===== config.mk =====
export PLATFORM = asap7
export DESIGN_NAME = counter_sweep_ctrl_flat
export DESIGN_NICKNAME = d
export VERILOG_FILES = /design/src/rtl/counter_sweep_ctrl_if.sv /design/src/rtl/counter_sweep_ctrl.sv /design/src/flat_wrapper.sv
export SDC_FILE = /design/constraint.sdc
export NUM_CORES = 1
export LEC_CHECK = 0
export ABC_AREA = 1
export BUFFER_PORTS_ARGS = -buffer_cell BUFx4_ASAP7_75t_R
export CAP_MARGIN = 20
export CORE_MARGIN = 1
export CORE_UTILIZATION = 39
export CORNER = TC
export CTS_CLUSTER_SIZE = 14
export DETAILED_ROUTE_END_ITERATION = 16
export SYNTH_ARGS = -nofsm -noshare
export SYNTH_HDL_FRONTEND = slang
export SYNTH_SLANG_ARGS = --single-unit

===== constraint.sdc =====
# times in ps, capacitances in fF
create_clock -name clk -period 359 [get_ports clk]
set_input_delay 0 -clock clk [delete_from_list [all_inputs] [get_ports clk]]
set_output_delay 0 -clock clk [all_outputs]
set_load 0.5 [all_outputs]

===== src/rtl/counter_sweep_ctrl_if.sv =====
// Handshake bundle between the sweep sequencer and its controller plus Counter4 feedback.
// The master side drives start/config/feedback; the slave side (the sequencer) drives controls and status.
interface counter_sweep_ctrl_if;
    logic       start;
    logic       abort;
    logic [3:0] step;
    logic [7:0] upper_limit;
    logic [7:0] lower_limit;
    logic [3:0] sweeps;
    logic [7:0] count;
    logic       at_midpoint;

    logic       initialize_count;
    logic       enable_count;
    logic       count_up;
    logic [3:0] n;
    logic       busy;
    logic       done;
    logic       error;
    logic [3:0] sweeps_done;
    logic [7:0] midpoint_hits;

    modport master (
        output start, abort, step, upper_limit, lower_limit, sweeps, count, at_midpoint,
        input  initialize_count, enable_count, count_up, n, busy, done, error,
               sweeps_done, midpoint_hits
    );

    modport slave (
        input  start, abort, step, upper_limit, lower_limit, sweeps, count, at_midpoint,
        output initialize_count, enable_count, count_up, n, busy, done, error,
               sweeps_done, midpoint_hits
    );
endinterface


===== src/rtl/counter_sweep_ctrl.sv =====
// Sequencer that runs Counter4 through a programmed number of up/down sweeps between two limits,
// tracking completed sweeps, midpoint crossings and stalls of the count feedback.
module counter_sweep_ctrl #(
    parameter int INIT_CYCLES = 2,
    parameter int TIMEOUT     = 64
) (
    input  logic                 clk,
    input  logic                 rst,
    counter_sweep_ctrl_if.slave  bus
);
    typedef enum logic [2:0] {IDLE, INIT, UP, DOWN, DONE} state_t;

    localparam logic [3:0] INIT_LAST  = 4'(INIT_CYCLES - 1);
    localparam logic [7:0] STALL_LAST = 8'(TIMEOUT - 1);

    state_t     state;
    logic [3:0] step_q;
    logic [3:0] sweeps_q;
    logic [7:0] upper_q;
    logic [7:0] lower_q;
    logic [7:0] count_q;
    logic [3:0] init_cnt;
    logic [7:0] stall_cnt;
    logic       mid_q;

    logic       cfg_ok;
    logic       running;
    logic       mid_rise;
    logic       count_same;
    logic [3:0] sweeps_next;

    assign cfg_ok      = (bus.upper_limit > bus.lower_limit) && (bus.step != 4'd0);
    assign running     = (state == UP) || (state == DOWN);
    assign mid_rise    = running && bus.at_midpoint && !mid_q;
    assign count_same  = (bus.count == count_q);
    assign sweeps_next = bus.sweeps_done + 4'd1;

    // NOTE: every state bit lives in this one clocked block and is written with <= only, so the
    // order of the statements below never changes what a neighbouring assignment reads.
    always_ff @(posedge clk) begin
        if (rst) begin
            state                <= IDLE;
            step_q               <= '0;
            sweeps_q             <= '0;
            upper_q              <= '0;
            lower_q              <= '0;
            count_q              <= '0;
            init_cnt             <= '0;
            stall_cnt            <= '0;
            mid_q                <= 1'b0;
            bus.initialize_count <= 1'b0;
            bus.enable_count     <= 1'b0;
            bus.count_up         <= 1'b0;
            bus.n                <= '0;
            bus.busy             <= 1'b0;
            bus.done             <= 1'b0;
            bus.error            <= 1'b0;
            bus.sweeps_done      <= '0;
            bus.midpoint_hits    <= '0;
        end else begin
            count_q  <= bus.count;
            mid_q    <= bus.at_midpoint;
            bus.done <= 1'b0;

            if (mid_rise && bus.midpoint_hits != 8'hFF)
                bus.midpoint_hits <= bus.midpoint_hits + 8'd1;

            if (bus.abort) begin
                state                <= IDLE;
                stall_cnt            <= '0;
                bus.initialize_count <= 1'b0;
                bus.enable_count     <= 1'b0;
                bus.count_up         <= 1'b0;
                bus.busy             <= 1'b0;
            end else begin
                case (state)
                    IDLE: begin
                        if (bus.start && cfg_ok) begin
                            step_q               <= bus.step;
                            sweeps_q             <= bus.sweeps;
                            upper_q              <= bus.upper_limit;
                            lower_q              <= bus.lower_limit;
                            init_cnt             <= '0;
                            bus.sweeps_done      <= '0;
                            bus.midpoint_hits    <= '0;
                            bus.error            <= 1'b0;
                            bus.initialize_count <= 1'b1;
                            bus.busy             <= 1'b1;
                            state                <= INIT;
                        end else if (bus.start) begin
                            bus.error <= 1'b1;
                        end
                    end
                    INIT: begin
                        if (init_cnt == INIT_LAST) begin
                            bus.initialize_count <= 1'b0;
                            bus.enable_count     <= 1'b1;
                            bus.count_up         <= 1'b1;
                            bus.n                <= step_q;
                            stall_cnt            <= '0;
                            state                <= UP;
                        end else begin
                            init_cnt <= init_cnt + 4'd1;
                        end
                    end
                    UP, DOWN: begin
                        if (count_same && stall_cnt == STALL_LAST) begin
                            bus.error        <= 1'b1;
                            bus.enable_count <= 1'b0;
                            bus.count_up     <= 1'b0;
                            bus.busy         <= 1'b0;
                            stall_cnt        <= '0;
                            state            <= IDLE;
                        end else begin
                            stall_cnt <= count_same ? stall_cnt + 8'd1 : 8'd0;
                            // Turn points use the feedback registered last cycle; overshoot is expected.
                            if (state == UP && count_q >= upper_q) begin
                                bus.count_up <= 1'b0;
                                state        <= DOWN;
                            end else if (state == DOWN && count_q <= lower_q) begin
                                bus.sweeps_done <= sweeps_next;
                                if (sweeps_q != 4'd0 && sweeps_next == sweeps_q) begin
                                    bus.enable_count <= 1'b0;
                                    bus.busy         <= 1'b0;
                                    bus.done         <= 1'b1;
                                    state            <= DONE;
                                end else begin
                                    bus.count_up <= 1'b1;
                                    state        <= UP;
                                end
                            end
                        end
                    end
                    DONE:    state <= IDLE;
                    default: state <= IDLE;
                endcase
            end
        end
    end
endmodule


===== src/flat_wrapper.sv =====
// flat-port wrapper written by rule: the top's interface ports become plain ports
module counter_sweep_ctrl_flat 
#(
    parameter int INIT_CYCLES = 2,
    parameter int TIMEOUT     = 64
)
  (clk, rst, bus_start, bus_abort, bus_step, bus_upper_limit, bus_lower_limit, bus_sweeps, bus_count, bus_at_midpoint, bus_initialize_count, bus_enable_count, bus_count_up, bus_n, bus_busy, bus_done, bus_error, bus_sweeps_done, bus_midpoint_hits);
  counter_sweep_ctrl_if bus_i ();
  input  logic clk;
  input  logic rst;
  input wire logic [$bits(bus_i.start)-1:0] bus_start;
  input wire logic [$bits(bus_i.abort)-1:0] bus_abort;
  input wire logic [$bits(bus_i.step)-1:0] bus_step;
  input wire logic [$bits(bus_i.upper_limit)-1:0] bus_upper_limit;
  input wire logic [$bits(bus_i.lower_limit)-1:0] bus_lower_limit;
  input wire logic [$bits(bus_i.sweeps)-1:0] bus_sweeps;
  input wire logic [$bits(bus_i.count)-1:0] bus_count;
  input wire logic [$bits(bus_i.at_midpoint)-1:0] bus_at_midpoint;
  output wire logic [$bits(bus_i.initialize_count)-1:0] bus_initialize_count;
  output wire logic [$bits(bus_i.enable_count)-1:0] bus_enable_count;
  output wire logic [$bits(bus_i.count_up)-1:0] bus_count_up;
  output wire logic [$bits(bus_i.n)-1:0] bus_n;
  output wire logic [$bits(bus_i.busy)-1:0] bus_busy;
  output wire logic [$bits(bus_i.done)-1:0] bus_done;
  output wire logic [$bits(bus_i.error)-1:0] bus_error;
  output wire logic [$bits(bus_i.sweeps_done)-1:0] bus_sweeps_done;
  output wire logic [$bits(bus_i.midpoint_hits)-1:0] bus_midpoint_hits;
  assign bus_i.start = bus_start;
  assign bus_i.abort = bus_abort;
  assign bus_i.step = bus_step;
  assign bus_i.upper_limit = bus_upper_limit;
  assign bus_i.lower_limit = bus_lower_limit;
  assign bus_i.sweeps = bus_sweeps;
  assign bus_i.count = bus_count;
  assign bus_i.at_midpoint = bus_at_midpoint;
  assign bus_initialize_count = bus_i.initialize_count;
  assign bus_enable_count = bus_i.enable_count;
  assign bus_count_up = bus_i.count_up;
  assign bus_n = bus_i.n;
  assign bus_busy = bus_i.busy;
  assign bus_done = bus_i.done;
  assign bus_error = bus_i.error;
  assign bus_sweeps_done = bus_i.sweeps_done;
  assign bus_midpoint_hits = bus_i.midpoint_hits;
  counter_sweep_ctrl #(.INIT_CYCLES(INIT_CYCLES), .TIMEOUT(TIMEOUT)) u_core (.clk(clk), .rst(rst), .bus(bus_i));
endmodule

-- Word level (Yosys, flattened, before mapping)
Index checks and enable logic that the tools add are counted.
- register bits after elaboration: 70
- input port bits: 37
- word-level logic and storage cells: 122
- output and inout port bits: 22
- reductions and logical operators: 31
- equality and inequality tests: 21
- order comparisons: 3
- mux-type cells: 42
- add/sub/neg operators: 4
- bitwise gates (word level): 3
- operators with widths (kind ; number):
    2-to-1 mux 8 bit ; 7
    2-to-1 mux 4 bit ; 5
    2-to-1 mux 3 bit ; 6
    adder 8 x 1 -> 8 bit, second input constant ; 2
    one-hot mux 4 bit (2 select lines) ; 2
    one-hot mux 8 bit (2 select lines) ; 1
    2-to-1 mux 1 bit ; 15
    AND reduction 3 bit ; 4
    AND reduction 4 bit ; 3
    one-hot mux 1 bit (2 select lines) ; 5
    AND reduction 5 bit ; 2
    logical AND 1 bit ; 9
    one-hot mux 3 bit (3 select lines) ; 1
    adder 4 x 1 -> 4 bit, second input constant ; 2
    equality test 8 x 6 -> 1 bit, second input constant ; 1
    equality test 8 bit ; 1
    >= comparator 8 bit ; 1
    > comparator 8 bit ; 1
    less-or-equal comparator 8 bit ; 1
    != test 2 x 1 -> 1 bit, second input constant ; 4
    != test 8 bit, second input constant ; 1
    nonzero test 4 bit ; 2
    equality test 3 x 2 -> 1 bit, second input constant ; 2
    != test 2 bit, second input constant ; 3
    16 further kinds ; 23

-- Logic depth before layout (Yosys ltp)
Gate-level depths: netlist (run 1).
- depth in word-level cells: 9
- mapped depth: 13
- gate-level depth less buffers: 12

-- Worst setup path after synthesis (run 1)
Ideal clock, no wire load.
- path type: register -> register
- start: register u_core.count_q[0]
- end: register u_core.state[0]
- required time: 338.9 ps
- slack: 67.9 ps
- clock period less this slack: 291.1 ps
- buffers on the path: 0
- stages on the path, launching flop included: 13
- library setup time: 20.1 ps
- arrival: 271.0 ps
- cell sequence: DFFHQNx1 INVx1 NOR2x1 NOR2x1 NAND2x1 NOR2x1 NAND2x2 AOI21x1 NOR2x2 NAND2x2 NAND2x2 NOR2x2 NOR2x2
- word-level cells in the longest chain between the ends: 5
- elaborated cells on any way between the ends: 11
- those cells by class: order compare: 2; eq/ne: 2; mux: 3; reduce/logical: 4
- RTL lines (what ; RTL line ; source):
    start: declaration ; counter_sweep_ctrl.sv:21 ; logic [7:0] count_q;
    start signal: assignment ; counter_sweep_ctrl.sv:61 ; count_q <= bus.count;
    >= comparator 8 bit ; counter_sweep_ctrl.sv:117 ; if (state == UP && count_q >= upper_q) begin
    logical AND 1 bit ; counter_sweep_ctrl.sv:117 ;
    2-to-1 mux 3 bit ; counter_sweep_ctrl.sv:117 ;
    2-to-1 mux 3 bit ; counter_sweep_ctrl.sv:107 ; if (count_same && stall_cnt == STALL_LAST) begin
    one-hot mux 3 bit (3 select lines) ; counter_sweep_ctrl.sv:76 ; case (state)
    end signal: assignment ; counter_sweep_ctrl.sv:113 ; state <= IDLE;
    end signal: assignment ; counter_sweep_ctrl.sv:119 ; state <= DOWN;
    end signal: assignment ; counter_sweep_ctrl.sv:126 ; state <= DONE;
    end: declaration ; counter_sweep_ctrl.sv:16 ; state_t state;
Several ways; a longest one is shown, not always the timed one.
A chain may end at the register's enable or synchronous reset.

-- Worst setup path after layout (run 1)
- start: register u_core.count_q[7]
- end: register u_core.state[0]
The elaborated chain is that of the path after synthesis.

==> results of run 1 <==
## Yosys cell counts
cell / instances
AOI22x1: 3
AO21x1: 7
BUFx3: 6
NAND3x1: 13
NOR3x1: 4
AND4x1: 2
XOR2x1: 1
OR3x1: 7
DFFHQNx1: 70
AND3x1: 14
AND3x2: 1
OAI21x1: 30
AOI211x1: 1
NOR2x1: 57
INVx3: 1
OA211x2: 5
NOR2x2: 5
XNOR2x2: 17
INVx1: 88
OR4x1: 1
NAND2x1: 61
BUFx5: 1
BUFx4f: 2
NAND3x2: 1
OR2x2: 7
NAND2x2: 8
INVx2: 9
MAJx2: 2
OAI22x1: 1
BUFx6f: 8
BUFx2: 2
AND2x2: 15
XOR2x2: 25
AND2x4: 1
OA21x2: 27
AOI21x1: 64
## per-stage QoR
stage	total power, mW	utilization (%)	cell area [µm²]	hold slack [ps]	worst slack (ps)
2_1_floorplan	0.383	-	69.4	5.36	67.9
3_3_place_gp	0.406	43.8	76.9	32.6	43.4
3_5_place_dp	0.408	43.8	76.9	33.1	37.4
4_1_cts	0.566	48.6	85.5	0.134	37.5
5_1_grt	0.583	48.9	86.0	6.87	27.0
6_report	0.563	48.9	86.0	11.7	39.1
## worst min path at each step
stage                                  start                   to  depth (start not counted)
after floorplan              bus_at_midpoint         u_core.mid_q                          2
after global routing               bus_abort  u_core.stall_cnt[2]                          5
after CTS                 bus_upper_limit[0]    u_core.upper_q[0]                          4
after detailed placement     bus_at_midpoint         u_core.mid_q                          3
final                              bus_abort  u_core.stall_cnt[2]                          5
after global placement       bus_at_midpoint         u_core.mid_q                          3
## final cells by class
cell class	count	area, µm²
Fill cell	926	89.8
Multi-Input combinational cell	380	42.4
Sequential cell	70	20.4
Timing Repair Buffer	170	14.3
Inverter	98	4.45
Tap cell	98	2.86
Clock buffer	13	1.30
Clock inverter	3	0.219
## registers in the layout, summed over array words and instances, names as in the netlist
name,flops
u_core.init_cnt,4
u_core.bus.count_up,1
u_core.bus.midpoint_hits,8
u_core.step_q,4
u_core.bus.sweeps_done,4
u_core.bus.done,1
u_core.mid_q,1
u_core.sweeps_q,4
u_core.lower_q,8
u_core.stall_cnt,8
u_core.state,3
u_core.count_q,8
u_core.bus.enable_count,1
u_core.bus.error,1
u_core.bus.n,4
u_core.bus.initialize_count,1
u_core.upper_q,8
u_core.bus.busy,1
## cell families (layout without fill, tap and decap cells)
family                     count (synthesis)  count (layout)  synth area share, %
adders and majority gates                  2               2                0.378
xor gates and xnor gates                  43              43                 9.95
AOI/OAI and AO/OA                        138             138                 22.6
buffers and inverters                    117             284                 9.55
DFF                                       70              70                 29.4
and+or+nand+nor                          197             197                 28.2
## worst min-delay path, delay by kind of cell
kind / cells / cell delay [ps]
buffers and inverters: 3 / 60
AND/OR/NAND/NOR: 2 / 29
## power groups by stage
stage          Clock [mW]  Sequential, mW  Combinational (mW)
3_3_place_gp            0           0.263               0.143
3_5_place_dp            0           0.263               0.144
6_report            0.147           0.253               0.163
4_1_cts             0.150           0.253               0.163
5_1_grt             0.158           0.254               0.171
2_1_floorplan           0           0.259               0.125
## per-layer routing
layer / wire [µm] / GRT usage [%]
M7: 0 / 0
M6: 0 / 0
M5: 32 / 1.38
M4: 66 / 2.74
M3: 648 / 14.6
M2: 494 / 14.6
==> impl_metrics.py, run 1 <==
metrics = {
    "pwr": {
        "switching_power_mw": 0.179,
        "p_leak_nw": 77.5,
        "p_comb_share_pct": 28.9,
        "power.internal_mw": 0.384,
        "power_frac_seq_pct": 45.0,
        "sw_frac_of_total_pct": 31.8,
        "clockPowerShare_pct": 26.1,
        "p_per_area_mw_per_mm2": 6550,
        "vdd_drop_max_v": 0.00187,
    },
    "sta": {
        "period_minus_slack_ps": 320,
        "rsz0062_at_grt": "no",
        "worstMarginPinSlew_ps": 121,
        "fin_skew_ps": 3.63,
        "setup_viol": 0,
        "slew_headroom_pct": 62.1,
        "period_share_pct": 89.1,
        "final-hold-violation-count": 0,
        "max_freq_ghz": 3.13,
        "setup_tns_ps": 0,
        "maxSlewViolCount": 0,
    },
    "die": {
        "start_util_pct": 39.5,
        "die_y_um": 15.3,
        "pin_count": 59,
        "num_rows": 49,
        "core_area_um2": 176,
        "fp.dieArea_um2": 235,
        "die_w_um": 15.3,
    },
    "clock_network": {
        "worstSkewPairLatency_ps": 64,
        "postCtsSetupBuffers": 0,
        "cts_tree": "done",
        "hold_buffers": 96,
        "cts-root-buf": "BUFx4",
        "path_clk_slew_ps": 23,
        "cts.sinks": 70,
        "cts_made_buffers": 9,
        "h-tree-depth": 3,
        "clk_path_buf_depth": 2,
        "cts_resized": 0,
    },
    "synth": {
        "synth_top_area_cell": "DFFHQNx1",
        "netlist.area_leader.share_pct": 29.4,
        "ys_seq_area_share_pct": 29.4,
        "syn_nets": 604,
        "syn_inst": 567,
        "yosysWarningCount": 1,
        "ys_types": 36,
        "avgSynthCellArea_um2": 0.122,
        "synth_area_leaders": "DFFHQNx1, AOI21x1, NAND2x1, NOR2x1, XOR2x2",
        "synth-seq-cells": 70,
        "syn-cell-area_um2": 69.4,
    },
    "final_layout": {
        "finish.net_count": 766,
        "area_growth_syn_to_layout_pct": 23.8,
        "drive_gt1_share_pct": 42.2,
        "final_cell_mix": "BUFx2, INVx1, DFFHQNx1, BUFx4, AOI21x1",
        "diodes": 0,
        "final_cells": 832,
        "mostFrequentLayoutCell": "BUFx2",
    },
    "setup_path": {
        "crit_path_end": "u_core.state[0]",
        "rr_endpoint": "u_core.state[0]",
        "worstPathArrival_ps": 372,
        "worst_setup_path_end_kind": "flop",
        "path_class": "reg -> reg",
        "cpPeakStageDelay_ps": 94,
        "worstPathMaxFanout": 9,
        "cp_top_family": "simple AND/OR/NAND/NOR gates",
        "ff2ff_setup_slack_ps": 39,
        "path_buf_inv": 1,
        "critPathMostFrequentCell": "NAND2x2",
        "startpoint": "u_core.count_q[7]",
        "cp_slowest_cell": "DFFHQNx1",
        "crit_chain": "XOR2x1, NOR2x1, NAND2x2, INVx2, NAND2x2, AOI21x1, NOR2x2, NAND2x2, NAND2x2, NOR2x2, NOR2x2",
        "critPathRequiredTime_ps": 411,
        "critical_path_depth": 11,
        "rr_startpoint": "u_core.count_q[7]",
        "reg2reg_depth": 11,
        "critPathLaunchType": "flop",
    },
    "route": {
        "dr_total_vias": 4820,
        "viasPerCell": 5.79,
        "drt-initial-drc-count": 80,
        "post-route-drc-count": 0,
        "dr.pass1.iters": 2,
        "drt-total-wl_um": 1240,
        "ant_nets": 0,
        "wl_per_cell_um": 1.49,
    },
    "grt": {
        "grt_usage_pct": 6.88,
        "grt_max_degree": 24,
        "grt_pass1_wl_um": 2070,
        "grt_pass1_vias": 4781,
        "gr-total-overflow": 0,
    },
    "run_status": {
        "status": "finished clean",
    },
    "placement": {
        "io_buffers": 58,
        "place.gp.congestion": 0.538,
        "dp_hpwl_um": 988,
        "dp.cells": 713,
    },
    "worst_hold_path": {
        "hp-class": "in -> reg",
    },
    "run": {
        "drv_cap": 0,
    },
}
Power figures use the tool's default switching activity.
==> run 2, diff against run 1 <==
CORE_MARGIN = 1.5   (was 1)
==> impl_metrics.py, run 2 (synthesis results as in run 1) <==
metrics = {
    "route": {
        "viasPerCell": 5.82,
        "drt-initial-drc-count": 63,
        "post-route-drc-count": 0,
        "ant_nets": 0,
        "dr_total_vias": 4817,
        "drt-total-wl_um": 1280,
        "wl_per_cell_um": 1.55,
        "dr.pass1.iters": 2,
    },
    "placement": {
        "dp.cells": 708,
        "place.gp.congestion": 0.533,
        "dp_hpwl_um": 999,
        "place_ws_ps": 36.2,
        "io_buffers": 58,
    },
    "die": {
        "fp.dieArea_um2": 267,
        "die_w_um": 16.3,
        "num_rows": 48,
        "core_area_um2": 172,
        "pin_count": 59,
        "die_y_um": 16.3,
        "start_util_pct": 40.3,
    },
    "sta": {
        "period_share_pct": 92.4,
        "period_minus_slack_ps": 332,
        "max_freq_ghz": 3.01,
        "setup_viol": 0,
        "rsz0062_at_grt": "no",
        "worstMarginPinSlew_ps": 148,
        "setup_ws_ps": 27.1,
        "final-hold-violation-count": 0,
        "slew_headroom_pct": 53.8,
        "maxSlewViolCount": 0,
        "fin_skew_ps": 4.72,
        "setup_tns_ps": 0,
    },
    "setup_path": {
        "path_class": "reg -> reg",
        "worst_setup_path_end_kind": "flop",
        "worstPathMaxFanout": 9,
        "rr_endpoint": "u_core.bus.sweeps_done[3]",
        "critPathLaunchType": "flop",
        "rr_startpoint": "u_core.count_q[7]",
        "reg2reg_depth": 12,
        "critPathRequiredTime_ps": 412,
        "ff2ff_setup_slack_ps": 27,
        "worstPathArrival_ps": 385,
    },
    "final_layout": {
        "final_cell_mix": "BUFx2, INVx1, DFFHQNx1, BUFx4, AOI21x1",
        "multi_input_area_um2": 42.4,
        "area_growth_syn_to_layout_pct": 24.0,
        "diodes": 0,
        "seq_area_um2": 20.4,
        "fin_util_pct": 50.0,
        "finish.net_count": 763,
        "mostFrequentLayoutCell": "BUFx2",
        "final_cells": 827,
        "fillers": 909,
        "drive_gt1_share_pct": 42.0,
    },
    "pwr": {
        "vdd_drop_max_v": 0.00277,
        "p_per_area_mw_per_mm2": 7010,
        "p_leak_nw": 78.1,
    },
    "worst_hold_path": {
        "holdPathEnd": "u_core.lower_q[6]",
        "holdPathStages": 4,
        "hp-class": "in -> reg",
        "hp-start": "bus_lower_limit[6]",
    },
    "clock_network": {
        "cts.sinks": 70,
        "cts_tree": "done",
        "worstSkewPairLatency_ps": 65,
        "h-tree-depth": 3,
        "postCtsSetupBuffers": 0,
        "clk_path_buf_depth": 2,
        "cts-root-buf": "BUFx4",
        "path_clk_slew_ps": 24,
        "cts_made_buffers": 9,
    },
    "grt": {
        "gr-total-overflow": 0,
        "grt_max_degree": 53,
        "grt_pass1_vias": 4905,
        "grt_usage_pct": 6.24,
        "grt_pass1_wl_um": 2190,
    },
    "run": {
        "drv_cap": 0,
    },
    "run_status": {
        "status": "finished clean",
    },
}
==> run 2: worst max-delay path by stage <==
stage / start / endpoint / slack, ps
after floorplan: u_core.count_q[0] / u_core.state[0] / 68
after global placement: u_core.count_q[7] / u_core.state[0] / 43
after detailed placement: u_core.count_q[7] / u_core.state[0] / 36
after CTS: u_core.count_q[7] / u_core.bus.sweeps_done[3] / 29
after global routing: u_core.count_q[7] / u_core.bus.sweeps_done[3] / 13
final: u_core.count_q[7] / u_core.bus.sweeps_done[3] / 27
==> run 2: layer usage <==
| layer | track usage [%] | wire, µm |
|---|---|---|
| M7 | 0 | 0 |
| M2 | 13.3 | 520 |
| M6 | 0 | 0 |
| M3 | 13.0 | 639 |
| M5 | 1.64 | 50 |
| M4 | 2.22 | 68 |
==> run 2: power by group <==
group | leakage (nW) | switching [mW] | total (mW) | internal [mW]
combinational | 59.9 | 0.0838 | 0.162 | 0.0779
sequential | 15.5 | 0.0117 | 0.253 | 0.241
clock | 2.65 | 0.0905 | 0.189 | 0.0983
total | 78.1 | 0.186 | 0.604 | 0.418
==> run 2: per-stage QoR <==
stage               cell area (µm²)  hold slack, ps  total power, mW
floorplan                      69.4            5.36            0.383
global placement               76.6            24.1            0.405
detailed placement             76.6            24.4            0.406
CTS                            86.0           0.102            0.608
global route                   86.1           0.107            0.624
finish                         86.1            3.59            0.604
==> run 2: layout make-up <==
class                      count  share of cell area (%)
multi-input combinational    380                    49.2
sequential                    70                    23.7
timing repair buffer         167                    16.3
inverter                      98                    5.16
tap                           96                    3.25
clock buffer                  13                    2.08
clock inverter                 3                   0.288
==> run 2: worst max-delay path: stages, from the launching register on <==
cell	delay (ps)
DFFHQNx1	95
XOR2x1	36
NOR2x1	24
NAND2x2	20
INVx2	14
NAND2x2	17
INVx1	12
OAI21x1	17
NAND2x1	16
NAND2x2	20
OAI21x1	15
AOI21x1	13
BUFx2	19
==> run 2: repair_timing <==
item | 4_1_cts | 5_1_grt
endpoints found under the hold margin | 42 | 1
endpoints found under the setup margin | 0 | 0
gates resized for setup | 0 | 0
hold buffers | 102 | 1
